### src/rtl/stream_split_pkg.sv
// Shared definitions for the stream channel splitter.
// Contents:
//   MaxCh          - largest supported channel count
//   MaxCntW        - widest supported drop counter
//   cnt_sat_t      - container type for the drop counter saturation value
//   ch_offset()    - bit offset of a channel's slice in a flattened data bus
//   cnt_sat_value()- all-ones saturation value for a counter of given width
package stream_split_pkg;

  localparam int unsigned MaxCh   = 16;
  localparam int unsigned MaxCntW = 32;

  typedef logic [MaxCntW-1:0] cnt_sat_t;

  function automatic int unsigned ch_offset(input int unsigned ch, input int unsigned width);
    return ch * width;
  endfunction

  function automatic cnt_sat_t cnt_sat_value(input int unsigned width);
    cnt_sat_t v;
    v = '0;
    for (int unsigned i = 0; i < MaxCntW; i++) begin
      if (i < width) v[i] = 1'b1;
    end
    return v;
  endfunction

endpackage

### src/rtl/split_slot.sv
// One-entry register slice for a single splitter output channel.
// Ports:
//   clk, rst_n - clock and asynchronous active-low reset
//   load_i     - capture data_i this cycle (caller guarantees the slot is free)
//   data_i     - word to capture
//   ready_i    - downstream consumer ready
//   valid_o    - slot holds a word
//   data_o     - held word; stable while valid_o && !ready_i
module split_slot
  import stream_split_pkg::*;
#(
  parameter int unsigned DATA_W = 8
) (
  input  logic              clk,
  input  logic              rst_n,
  input  logic              load_i,
  input  logic [DATA_W-1:0] data_i,
  input  logic              ready_i,
  output logic              valid_o,
  output logic [DATA_W-1:0] data_o
);

  logic              valid_d, valid_q;
  logic [DATA_W-1:0] data_d, data_q;

  always_comb begin
    valid_d = valid_q;
    data_d  = data_q;
    if (load_i) begin
      // A load may coincide with a drain; the new word simply replaces the old.
      valid_d = 1'b1;
      data_d  = data_i;
    end else if (valid_q && ready_i) begin
      valid_d = 1'b0;
    end
  end

  always_ff @(posedge clk or negedge rst_n) begin
    if (!rst_n) begin
      valid_q <= 1'b0;
      data_q  <= '0;
    end else begin
      valid_q <= valid_d;
      data_q  <= data_d;
    end
  end

  assign valid_o = valid_q;
  assign data_o  = data_q;

endmodule

### src/rtl/stream_channel_splitter.sv
// 1-to-NUM_CH valid/ready stream demultiplexer with broadcast and drop counting.
// Ports:
//   clk, rst_n        - clock and asynchronous active-low reset
//   in_valid/in_ready - input handshake; in_ready never depends on in_valid
//   in_data           - input word
//   in_sel            - target channel (ignored when in_bcast)
//   in_bcast          - send to every enabled channel at once
//   ch_enable         - per-channel enable mask
//   out_valid/ready   - per-channel output handshake
//   out_data          - channel k at [k*DATA_W +: DATA_W]
//   drop_count        - saturating count of words with an empty target set
//   clr_drop          - synchronous clear of drop_count, wins over an increment
module stream_channel_splitter
  import stream_split_pkg::*;
#(
  parameter int unsigned DATA_W = 8,
  parameter int unsigned NUM_CH = 4,
  // Derived; leave at default.
  parameter int unsigned SEL_W  = $clog2(NUM_CH),
  parameter int unsigned CNT_W  = 16
) (
  input  logic                     clk,
  input  logic                     rst_n,
  input  logic                     in_valid,
  output logic                     in_ready,
  input  logic [DATA_W-1:0]        in_data,
  input  logic [SEL_W-1:0]         in_sel,
  input  logic                     in_bcast,
  input  logic [NUM_CH-1:0]        ch_enable,
  output logic [NUM_CH-1:0]        out_valid,
  input  logic [NUM_CH-1:0]        out_ready,
  output logic [NUM_CH*DATA_W-1:0] out_data,
  output logic [CNT_W-1:0]         drop_count,
  input  logic                     clr_drop
);

  localparam cnt_sat_t         CntSat = cnt_sat_value(CNT_W);
  localparam logic [CNT_W-1:0] CntMax = CntSat[CNT_W-1:0];

  logic [NUM_CH-1:0] sel_hit;
  logic [NUM_CH-1:0] target;
  logic [NUM_CH-1:0] slot_free;
  logic [NUM_CH-1:0] load;
  logic              accept;
  logic              drop;
  logic [CNT_W-1:0]  drop_count_d, drop_count_q;

  // An out-of-range in_sel matches no channel, so its target set is empty.
  always_comb begin
    sel_hit = '0;
    for (int unsigned k = 0; k < NUM_CH; k++) begin
      sel_hit[k] = (in_sel == SEL_W'(k));
    end
  end

  assign target    = in_bcast ? ch_enable : (sel_hit & ch_enable);
  assign slot_free = ~out_valid | out_ready;

  // Every targeted slot must be free so a broadcast is never split across cycles.
  assign in_ready = &(slot_free | ~target);
  assign accept   = in_valid && in_ready;
  assign load     = target & {NUM_CH{accept}};
  assign drop     = accept && (target == '0);

  always_comb begin
    drop_count_d = drop_count_q;
    if (clr_drop) begin
      drop_count_d = '0;
    end else if (drop && (drop_count_q != CntMax)) begin
      drop_count_d = drop_count_q + CNT_W'(1);
    end
  end

  always_ff @(posedge clk or negedge rst_n) begin
    if (!rst_n) begin
      drop_count_q <= '0;
    end else begin
      drop_count_q <= drop_count_d;
    end
  end

  assign drop_count = drop_count_q;

  for (genvar k = 0; k < NUM_CH; k++) begin : g_slot
    split_slot #(
      .DATA_W (DATA_W)
    ) u_slot (
      .clk     (clk),
      .rst_n   (rst_n),
      .load_i  (load[k]),
      .data_i  (in_data),
      .ready_i (out_ready[k]),
      .valid_o (out_valid[k]),
      .data_o  (out_data[ch_offset(k, DATA_W) +: DATA_W])
    );
  end

endmodule
### config.mk
export PLATFORM = ihp-sg13g2
export DESIGN_NAME = stream_channel_splitter
export DESIGN_NICKNAME = d
export VERILOG_FILES = /design/src/rtl/stream_split_pkg.sv /design/src/rtl/split_slot.sv /design/src/rtl/stream_channel_splitter.sv
export SDC_FILE = /design/constraint.sdc
export NUM_CORES = 1
export LEC_CHECK = 0
export ABC_AREA = 1
export BUFFER_PORTS_ARGS = -buffer_cell sg13g2_buf_2
export CAP_MARGIN = 40
export CORE_UTILIZATION = 25
export DETAILED_ROUTE_END_ITERATION = 8
export PLACE_DENSITY_LB_ADDON = 0.2
export REMOVE_ABC_BUFFERS = 1
export SLEW_MARGIN = 10
export SYNTH_ARGS = -nofsm -noshare
export SYNTH_HDL_FRONTEND = slang
export SYNTH_SLANG_ARGS = --single-unit
### constraint.sdc
create_clock -name clk -period 1.5 [get_ports clk]
set_input_delay 0.075 -clock clk [delete_from_list [all_inputs] [get_ports clk]]
set_output_delay 0.075 -clock clk [all_outputs]
set_load 0.02 [all_outputs]
* After elaboration in Yosys (flattened, before gate mapping) *
Index checks and enable logic that the tools add are counted.

word-level totals
  input port bits = 23
  logic and storage cells = 46
  register bits after elaboration = 52
  output and inout bits = 53

cells by class
  bitwise operators = 6
  multiplexer cells = 11
  reductions and logical operators = 15
  add/subtract/negate cells = 1
  eq/ne operators = 4

operator list
  operator               count
  $mux 16                2
  $add 16x1->16 const B  1
  $ne 16x16->1 const B   1
  $reduce_bool 2->1      5
  $and 4x4->4            2
  $mux 1                 8
  $not 4->4              2
  $or 4x4->4             2
  $logic_and 1x1->1      7
  $eq 2x2->1 const B     2
  $logic_not 4->1        1
  $mux 4                 1
  $reduce_and 4->1       1
  $eq 2x1->1 const B     1
  $logic_not 2->1        1

* Longest topological paths before layout *
Gate-level depths: netlist of the first run.

  depth after elaboration = 11
  depth in mapped cells = 13
  depth with buffers taken out = 12

* Cells and area by module *
Synthesis of the first run repeated with hierarchy kept, for this count alone.

unflattened totals
  cells, all modules = 308
  area total of the unflattened synthesis = 4991.4 sq um

modules (own cells, without submodules)
  module                   area each (sq um)  cells an instance  times used
  split_slot               772.9              38                 4
  stream_channel_splitter  1899.7             156                1

* Worst setup path before layout of the first run *
OpenSTA, ideal clock, no wires.

  path kind = reg-to-reg
  from = reg drop_count_q[0], in the netlist drop_count[0]
  to = reg drop_count_q[14], in the netlist drop_count[14]
  data required time = 1.381 ns
  arrival = 1.544 ns
  slack = -0.163 ns
  setup time = 0.119 ns
  buffers on the path = 1
  stages on the path, launching flop included = 13
  path through = dfrbpq_1 nand2_2 nor3_2 nand4_1 nor3_2 nand4_1 nor3_2 nand3_1 nand2_2 nand2_2 buf_4 nand2_1 nand2_1

between the ends
  cells in the longest elaborated chain, start to end = 3

ends and longest elaborated chain
  what                                           RTL line                                                      source
  start, declared                                stream_channel_splitter.sv:46                                 logic [CNT_W-1:0] drop_count_d, drop_count_q;
  start signal, assigned                         stream_channel_splitter.sv:78                                 drop_count_q <= drop_count_d;
  $add 16x1->16 or $ne 16x16->1 (tied branches)  stream_channel_splitter.sv:70, stream_channel_splitter.sv:69
  $mux 16 or $logic_and 1x1->1 (tied branches)   stream_channel_splitter.sv:69                                 end else if (drop && (drop_count_q != CntMax)) begin
  $mux 16 or $reduce_bool 2->1 (tied branches)   -

Several ways; a longest one is shown, not always the timed one. The select of a mux whose other input is x is not followed.
A chain may end at the register's enable or synchronous reset.

* Worst setup path after layout of the first run *
  from = reg drop_count_q[0], in the netlist drop_count[0]
  to = reg drop_count_q[4], in the netlist drop_count[4]

The elaborated chain is that of the path after synthesis.

==> impl_metrics.py, run 1 <==
metrics = {
    "run_status": {
        "status": "complete, no violations",
    },
    "synth": {
        "synth-seq-cells": 52,
        "synth_top_area_cell": "dfrbpq_1",
        "ys_seq_area_share_pct": 58.4,
        "yosysTopAreaCellShare_pct": 58.4,
        "synth_area_per_cell_um2": 15.5,
        "netlist_area_um2": 4360,
        "synth_cell_types": 19,
        "yosys-top-cells-area": "dfrbpq_1, nand2_1, o21ai_1",
        "syn_inst": 281,
        "yosys_warnings": 1,
    },
    "clock_network": {
        "cts.sinks": 52,
        "h-tree-depth": 3,
        "clock_latency_ns": 0.24,
        "cts_tree": "built",
        "numCtsBuffers": 9,
        "ctsLongestPathBuffers": 2,
        "cts-root-buf": "buf_4",
        "clkSlewWorstSetupHoldPaths_ns": 0.05,
    },
    "power_and_ir_drop": {
        "p_leak_nw": 726,
        "power.total_mw": 3.23,
        "ir_drop_v": 0.00305,
        "power_density_nw_per_um2": 580,
    },
    "sta": {
        "finalHoldViolations": 0,
        "maxSlewHeadroom_pct": 89.5,
        "fmax_mhz": 675,
        "final_max_slew_viol_count": 0,
        "min_period_over_period_pct": 98.7,
        "rsz0062_at_grt": "yes",
        "setup_violations": 0,
        "hold_ws_ns": 0.0370,
        "worst_slack_ns": 0.0190,
        "worst_pin_slew_ns": 0.262,
        "timing.final.crit_period_ns": 1.48,
        "fin_skew_ns": 0.00459,
        "drv_fanout": 0,
    },
    "global_route": {
        "grt.overflow.total": 0,
        "grt_max_degree": 9,
        "grt_first_pass_wirelength_um": 15300,
        "antenna_found_initial": 0,
        "track_usage_pct": 4.93,
        "grt_pass1_vias": 2286,
    },
    "run": {
        "cap_violations": 0,
    },
    "routing": {
        "wirelength_um": 10000,
        "drc": 0,
        "metal3_length_um": 4770,
        "wire_per_inst_um": 24.9,
        "top_layer": "Metal4",
        "vias": 2137,
        "metal2_length_um": 5210,
        "antenna_left": 0,
        "dr.pass1.iters": 4,
        "via_per_inst": 5.32,
        "metal4_length_um": 29,
        "first_iter_violations": 76,
    },
    "hold_path": {
        "hp-class": "in -> reg",
        "hold_depth": 3,
    },
    "finish": {
        "final_common_cell": "buf_2",
        "instances_no_fill": 402,
        "area_delta_synth_final_pct": 27.7,
        "drive_above_1_share_pct": 30.3,
        "layout_common_cells": "buf_2, nand2_1, dfrbpq_1, inv_1, o21ai_1",
        "nNetsFinal": 423,
        "num_antenna_cells": 0,
    },
    "floorplanning": {
        "num_tap_cells": 0,
        "num_rows": 34,
        "initial_core_util_pct": 25.8,
        "num_io_pins": 76,
        "coreArea_um2": 16900,
        "dieArea_um2": 27900,
        "die_w_um": 167,
        "fp.dieH_um": 167,
    },
    "place": {
        "placed_cells": 383,
        "post-dp-hpwl_um": 7740,
        "place.gp.congestion": 0.537,
        "post-place-ws_ns": 0.0170,
        "portBuffers": 75,
    },
    "setup_path": {
        "cp_data_required_time_ns": 1.62,
        "cp_max_fo": 8,
        "cp-end-kind": "flop",
        "critPathLaunchType": "flop",
        "arrival_ns": 1.61,
        "r2r_cells": 11,
        "critPathKind": "reg -> reg",
    },
}
[sequential cells by signal, summed over array words and instances, names as in the netlist]
register               count
g_slot.u_slot.data_o      32
g_slot.u_slot.valid_o      4
drop_count                16
[cells by family (layout without fill, tap and decap cells)]
group                  Yosys count  after routing  share of synthesized area (%)
buffers and inverters           48            169                           6.74
AND/OR/NAND/NOR                141            141                           26.4
AO/OA/AOI/OAI                   40             40                           8.44
flip-flops                      52             52                           58.4
[Yosys cell counts (all sizes together)]
cell type	n
a21oi	5
a221oi	1
buf	13
dfrbpq	52
inv	35
nand2	77
nand2b	2
nand3	16
nand3b	2
nand4	3
nor2	20
nor2b	2
nor3	17
nor4	2
o21ai	34
[final timing paths]
check,slack (ns),start,end
setup / recovery,0.02,drop_count[0],drop_count[4]
hold / removal,0.04,out_ready[3],g_slot[3].u_slot.valid_o
setup reg to reg,0.02,drop_count[0],drop_count[4]
hold reg to reg,0.29,g_slot[3].u_slot.data_o[6],g_slot[3].u_slot.data_o[6]
max in group asynchronous,0.94,rst_n,drop_count[11]
min in group asynchronous,0.09,rst_n,g_slot[0].u_slot.data_o[0]
[per-stage QoR]
| stage | util, % | cell area [um^2] | TNS, ns |
|---|---|---|---|
| 3_5_place_dp | 31.2 | 5280 | 0 |
| 5_1_grt | 33.0 | 5570 | -1.30 |
| 4_1_cts | 32.3 | 5460 | 0 |
| 3_3_place_gp | 31.2 | 5280 | 0 |
| 6_report | 33.0 | 5570 | 0 |
| 2_1_floorplan | - | 4260 | -3.26 |
[critical path, stage by stage (launching register included)]
cell and delay [ns]:
dfrbpq_2 0.20, nand2_2 0.07, nor3_2 0.09, nand4_1 0.15, nor3_2 0.10, nand4_1 0.16
nor3_2 0.11, nand3_1 0.13, nand2_2 0.08, buf_2 0.13, nand3_1 0.10, nand2_2 0.05
[area by class of cell]
type / count / area, um^2
Clock buffer: 9 / 131
Fill cell: 1153 / 11300
Inverter: 35 / 192
Multi-Input combinational cell: 181 / 1580
Timing Repair Buffer: 121 / 1090
Clock inverter: 4 / 21.8
Sequential cell: 52 / 2550
[layer usage]
layer | vias up | GRT usage (%)
Metal5 | - | 0
Metal4 | 0 | 0
Metal3 | 12 | 8.70
Metal2 | 945 | 11.3
Metal1 | 1180 | -
[power by group]
part           switching (mW)  total (mW)  internal, mW
clock network           0.314       0.544         0.230
registers              0.0692        2.19          2.12
logic                   0.304       0.503         0.199
total                   0.687        3.23          2.55
[timing repair]
item                       4_1_cts  5_1_grt
gates resized for setup          0       21
hold buffers                     2        0
setup endpoints to repair        0       16
setup buffers                    0        4
hold endpoints to repair         2        0
Power figures use the tool's default switching activity.
==> run 2: changes to the inputs <==
ABC_AREA = default   (was 1)
==> run 2 against run 1 <==
Compared with the run above:
- die area increased by 1.5%
- highest routed layer unchanged
- sequential power is essentially flat
- critical path type unchanged
- fmax grew 19%
- design area fell by 3.9%
- area after synthesis rose by 1.9%
- critical endpoint is now drop_count[9]
- largest power group unchanged
- largest cell class unchanged
==> impl_metrics.py, run 2 <==
metrics = {
    "run_status": {
        "status": "complete, no violations",
    },
    "hold_path": {
        "hp-class": "in -> reg",
        "min_from": "out_ready[1]",
    },
    "finish": {
        "multiInputGateArea_um2": 1720,
        "nNetsFinal": 337,
        "n_fill_cell": 1125,
        "seqCellArea_um2": 2550,
        "largest_register_ffs": 32,
        "drive_above_1_share_pct": 29.7,
        "final_common_cell": "buf_2",
        "area_delta_synth_final_pct": 20.4,
        "layout_common_cells": "buf_2, dfrbpq_1, mux2_1, buf_1",
        "num_antenna_cells": 0,
    },
    "routing": {
        "dr.pass1.iters": 4,
        "metal3_length_um": 4800,
        "first_iter_violations": 74,
        "vias": 1891,
        "antenna_left": 0,
        "metal4_length_um": 38,
        "metal2_length_um": 4630,
        "via_per_inst": 5.98,
        "wirelength_um": 9460,
        "drc": 0,
        "wire_per_inst_um": 29.9,
    },
    "global_route": {
        "track_usage_pct": 4.60,
        "antenna_found_initial": 0,
        "grt_pass1_vias": 2036,
        "grt.busiest_layer": "Metal2",
        "grt_first_pass_wirelength_um": 14400,
        "grt.overflow.total": 0,
        "gr-usage-metal2_pct": 10.4,
        "use_metal4_pct": 0,
        "use_metal3_pct": 8.15,
        "grt_max_degree": 9,
    },
    "sta": {
        "drv_fanout": 0,
        "worst_slack_ns": 0.251,
        "worst_pin_slew_ns": 0.298,
        "fmax_mhz": 801,
        "maxSlewHeadroom_pct": 88.1,
        "setup_tns_ns": 0,
        "setup_violations": 0,
        "min_period_over_period_pct": 83.3,
        "fin_skew_ns": 0.00603,
        "hold_ws_ns": 0.0437,
        "finalHoldViolations": 0,
        "final_max_slew_viol_count": 0,
        "timing.final.crit_period_ns": 1.25,
        "rsz0062_at_grt": "no",
    },
    "power_and_ir_drop": {
        "p_int_mw": 2.62,
        "power_density_nw_per_um2": 615,
        "power_frac_seq_pct": 66.9,
        "power.total_mw": 3.29,
        "pwr-share-clk_pct": 16.7,
        "ir_drop_v": 0.00265,
        "pwr-share-comb_pct": 16.5,
        "p_leak_nw": 759,
        "p_sw_share_pct": 20.3,
        "net-switching-power_mw": 0.668,
    },
    "setup_path": {
        "regToRegStartpoint": "drop_count[7]",
        "startpoint": "drop_count[7]",
        "critPathLaunchType": "flop",
        "arrival_ns": 1.37,
        "critPathKind": "reg -> reg",
        "cp_max_fo": 7,
        "cp_data_required_time_ns": 1.62,
        "cp-end-kind": "flop",
    },
    "floorplanning": {
        "num_io_pins": 76,
        "fp.dieH_um": 168,
        "die_w_um": 168,
        "initial_core_util_pct": 26.0,
        "coreArea_um2": 17100,
        "num_rows": 34,
        "num_tap_cells": 0,
        "dieArea_um2": 28300,
    },
    "clock_network": {
        "ctsLongestPathBuffers": 2,
        "cts_tree": "built",
        "numCtsBuffers": 9,
        "cts-root-buf": "buf_4",
        "clkSlewWorstSetupHoldPaths_ns": 0.06,
        "clock_latency_ns": 0.23,
        "h-tree-depth": 3,
        "cts.sinks": 52,
        "cts_setup_buffers": 0,
    },
    "place": {
        "post-place-ws_ns": 0.199,
        "place.gp.congestion": 0.487,
        "portBuffers": 75,
        "post-dp-hpwl_um": 7550,
    },
    "synth": {
        "synth_ff_type": "dfrbpq_1",
        "synth-seq-cells": 52,
        "netlist_area_um2": 4450,
        "yosysTopAreaCellShare_pct": 57.3,
        "synth_top_area_cell": "dfrbpq_1",
        "synth.most_common_cell": "dfrbpq_1",
        "syn_inst": 216,
        "synth_cell_types": 26,
        "yosys-top-cells-area": "dfrbpq_1, mux2_1, a21oi_1",
        "synth_commonest_cells": "dfrbpq_1, mux2_1, a21oi_1, nor2_1, nor2b_1",
        "yosys_warnings": 1,
        "synth_area_per_cell_um2": 20.6,
        "ys_seq_area_share_pct": 57.3,
    },
    "run": {
        "cap_violations": 0,
    },
}
==> run 2: changes by cell type after synthesis, moves of 8 or more <==
cell	delta
a21oi_1	+9
nor2b_1	+10
nand2_1	-69
nor2_1	-8
inv_1	-25
nand3_1	-13
o21ai_1	-31
mux2_1	+40
==> run 2: area by class of cell <==
class	count	share of cell area, %
multi-input cells	141	32.1
flip-flops and latches	52	47.6
repair buffers	100	16.5
clock inverters	4	0.407
clock buffers	9	2.44
inverters	10	1.02
==> run 2: stage by stage <==
step	instance area (um^2)	instances	utilization, %
global route	5350	316	31.3
global placement	5190	302	30.3
detailed placement	5190	302	30.3
finish	5350	316	31.3
floorplan	4320	203	-
CTS	5350	316	31.3
==> run 2: power by group through the flow <==
stage                     Clock, mW  Sequential, mW  Combinational [mW]
after CTS                     0.584            2.21               0.554
after detailed placement          0            2.23               0.550
after global routing          0.646            2.22               0.584
final                         0.548            2.20               0.542
after floorplan                   0            2.34               0.160
after global placement            0            2.23               0.550
==> run 2: kinds of logic (layout without fill, tap and decap cells) <==
family          Yosys count  count (layout)  synth area share [%]
simple gates             81              81                  18.1
compound gates           20              20                  4.24
flops                    52              52                  57.3
mux                      40              40                  16.3
buf+inv                  23             123                  4.04
==> run 2: worst max-delay path: stages (launching register included) <==
cell and delay (ns):
dfrbpq_1 0.25, nand4_1 0.19, buf_1 0.16, nor3_1 0.25, nor4_1 0.13, mux2_1 0.15
==> run 2: routing by layer <==
metal   vias up  share of wire (%)
Metal1     1003                  -
Metal2      876                 49
Metal3       12                 51
Metal4        0               0.40
Metal5        -                  0
==> run 2: worst paths after layout <==
kind                                              end  slack, ns  cells past startpoint
min in group asynchronous               drop_count[4]       0.09                      1
min                          g_slot[1].u_slot.valid_o       0.04                      3
min reg2reg                             drop_count[3]       0.31                      2
max in group asynchronous  g_slot[1].u_slot.data_o[3]       0.91                      3
max reg2reg                             drop_count[9]       0.25                      5
max                                     drop_count[9]       0.25                      5
==> run 2: what timing repair did <==
action	CTS	global route
hold buffers	1	0
resized for setup	0	0
endpoints found under the hold margin	3	0
==> run 3: changes to the inputs <==
clock period = 1 ns   (was 1.5 ns; I/O delays follow)
==> run 3 against run 2 <==
Compared with the run above:
- the flow now finishes with violations (negative setup slack)
- critical path depth did not move
- sequential share of layout area down 5.3 points
- non-clock buffer count rose by 54
- clock-buffer cell count did not move
- die area unchanged
- worst setup slack got worse by 0.34 ns
- final cell count increased by 17%
- highest routed layer unchanged
- critical path type unchanged
==> impl_metrics.py, run 3 (synthesis results as in run 2) <==
metrics = {
    "hold_path": {
        "hold_path_end": "g_slot[3].u_slot.valid_o",
        "hp-class": "in -> reg",
        "hold_depth": 3,
        "min_from": "out_ready[3]",
    },
    "run_status": {
        "violations": "negative setup slack",
        "status": "complete, but fails checks",
    },
    "routing": {
        "dr.pass1.iters": 4,
        "wire_per_inst_um": 26.9,
        "first_iter_violations": 82,
        "via_per_inst": 5.47,
        "metal2_length_um": 5120,
        "vias": 2024,
        "wirelength_um": 9950,
        "metal4_length_um": 41,
        "drc": 0,
        "metal3_length_um": 4790,
        "antenna_left": 0,
    },
    "place": {
        "post-dp-hpwl_um": 7850,
        "post-place-ws_ns": -0.172,
        "portBuffers": 75,
        "place.gp.congestion": 0.484,
    },
    "clock_network": {
        "cts.sinks": 52,
        "h-tree-depth": 3,
        "numCtsBuffers": 9,
        "cts-root-buf": "buf_4",
        "cts_tree": "built",
        "clock_latency_ns": 0.23,
        "clkSlewWorstSetupHoldPaths_ns": 0.05,
        "ctsLongestPathBuffers": 2,
    },
    "sta": {
        "setup_violations": 48,
        "rsz0062_at_grt": "yes",
        "worst_pin_slew_ns": 0.248,
        "drv_fanout": 0,
        "timing.final.crit_period_ns": 1.09,
        "final_max_slew_viol_count": 0,
        "finalHoldViolations": 0,
        "maxSlewHeadroom_pct": 90.1,
        "worst_slack_ns": -0.0870,
        "fmax_mhz": 920,
        "min_period_over_period_pct": 109,
        "fin_skew_ns": 0.00459,
    },
    "finish": {
        "largest_register_ffs": 32,
        "multiInputGateArea_um2": 1850,
        "drive_above_1_share_pct": 33.8,
        "nNetsFinal": 391,
        "fin_util_pct": 35.3,
        "n_fill_cell": 1129,
        "seqCellArea_um2": 2550,
        "area_delta_synth_final_pct": 35.6,
        "layout_common_cells": "buf_2, buf_1, dfrbpq_1, mux2_1, buf_4",
        "final_common_cell": "buf_2",
        "num_antenna_cells": 0,
    },
    "global_route": {
        "grt_max_degree": 9,
        "track_usage_pct": 4.88,
        "grt_first_pass_wirelength_um": 15300,
        "antenna_found_initial": 0,
        "grt_pass1_vias": 2199,
        "grt.overflow.total": 0,
    },
    "power_and_ir_drop": {
        "net-switching-power_mw": 0.996,
        "power.total_mw": 4.98,
        "p_leak_nw": 720,
        "power_frac_seq_pct": 66.3,
        "power_density_nw_per_um2": 827,
        "pwr-share-clk_pct": 16.0,
        "pwr-share-comb_pct": 17.7,
        "p_int_mw": 3.99,
        "ir_drop_v": 0.00816,
        "p_sw_share_pct": 20.0,
    },
    "floorplanning": {
        "num_io_pins": 76,
        "initial_core_util_pct": 26.0,
        "fp.dieH_um": 168,
        "dieArea_um2": 28300,
        "num_rows": 34,
        "die_w_um": 168,
        "num_tap_cells": 0,
        "coreArea_um2": 17100,
    },
    "setup_path": {
        "arrival_ns": 1.19,
        "reg2reg_slack_ns": -0.09,
        "critPathLaunchType": "flop",
        "cp-end-kind": "flop",
        "crit_slowest_cell": "and4_2",
        "cp_cell_sequence": "nand4_1 -> nor4_2 -> and4_2 -> nand3_1 -> a21oi_1",
        "rr_endpoint": "drop_count[15]",
        "r2r_cells": 5,
        "cp_data_required_time_ns": 1.10,
        "cp_max_fo": 5,
        "critPathMaxStageDelay_ns": 0.24,
        "regToRegStartpoint": "drop_count[7]",
        "critPathKind": "reg -> reg",
    },
    "run": {
        "cap_violations": 0,
    },
}
run 3: cell types whose count changed in the layout (fill, tap and decap cells not counted), sizes merged:
cell         delta
dlygate4sd3     +1
buf            +53
run 3: cell type report:
cell class	count	share of cell area, %
inverter	10	0.903
clock inverter	4	0.361
clock buffer	9	2.17
multi-input combinational	141	30.7
sequential	52	42.3
timing repair buffer	154	23.6
run 3: how the worst max path moves through the flow:
stage                     cells past startpoint           from                          to
after detailed placement                      7      in_sel[0]  g_slot[2].u_slot.data_o[5]
after global placement                        7      in_sel[1]  g_slot[2].u_slot.data_o[5]
after floorplan                               5  drop_count[7]              drop_count[15]
after global routing                          5  drop_count[9]              drop_count[15]
final                                         5  drop_count[7]              drop_count[15]
after CTS                                     5  drop_count[9]              drop_count[15]
run 3: routing by layer:
metal | part of all wire [%] | track usage, %
Metal2 | 51 | 11.5
Metal3 | 48 | 8.32
Metal4 | 0.41 | 0
Metal5 | 0 | 0
run 3: worst max-delay path, delay by kind of cell, from the launching register on:
family	cells	cell delay (ns)
simple gates	4	0.70
compound gates	1	0.07
flops	1	0.19
run 3: what timing repair did:
item | in CTS | in global routing
hold buffers | 2 | 0
pin swaps | 26 | 8
gates resized for setup | 24 | 4
setup buffers | 9 | 2
gates cloned | 0 | 0
endpoints found under the hold margin | 3 | 0
endpoints found under the setup margin | 50 | 52
run 3: per-stage QoR:
step | cell area (um^2) | instances | setup TNS, ns | hold slack (ns)
after detailed placement | 5550 | 345 | -6.01 | 0.240
after CTS | 5970 | 368 | -2.35 | 0.0121
after global placement | 5550 | 345 | -5.23 | 0.242
after floorplan | 4320 | 203 | -7.73 | 0.103
final | 6030 | 370 | -2.37 | 0.0273
after global routing | 6030 | 370 | -6.04 | 0.00206
run 3: power by group through the flow:
stage / clock [mW] / combinational (mW) / sequential (mW)
5_1_grt: 0.921 / 0.955 / 3.33
3_5_place_dp: 0 / 0.860 / 3.35
4_1_cts: 0.843 / 0.892 / 3.31
2_1_floorplan: 0 / 0.241 / 3.51
6_report: 0.800 / 0.882 / 3.30
3_3_place_gp: 0 / 0.857 / 3.35
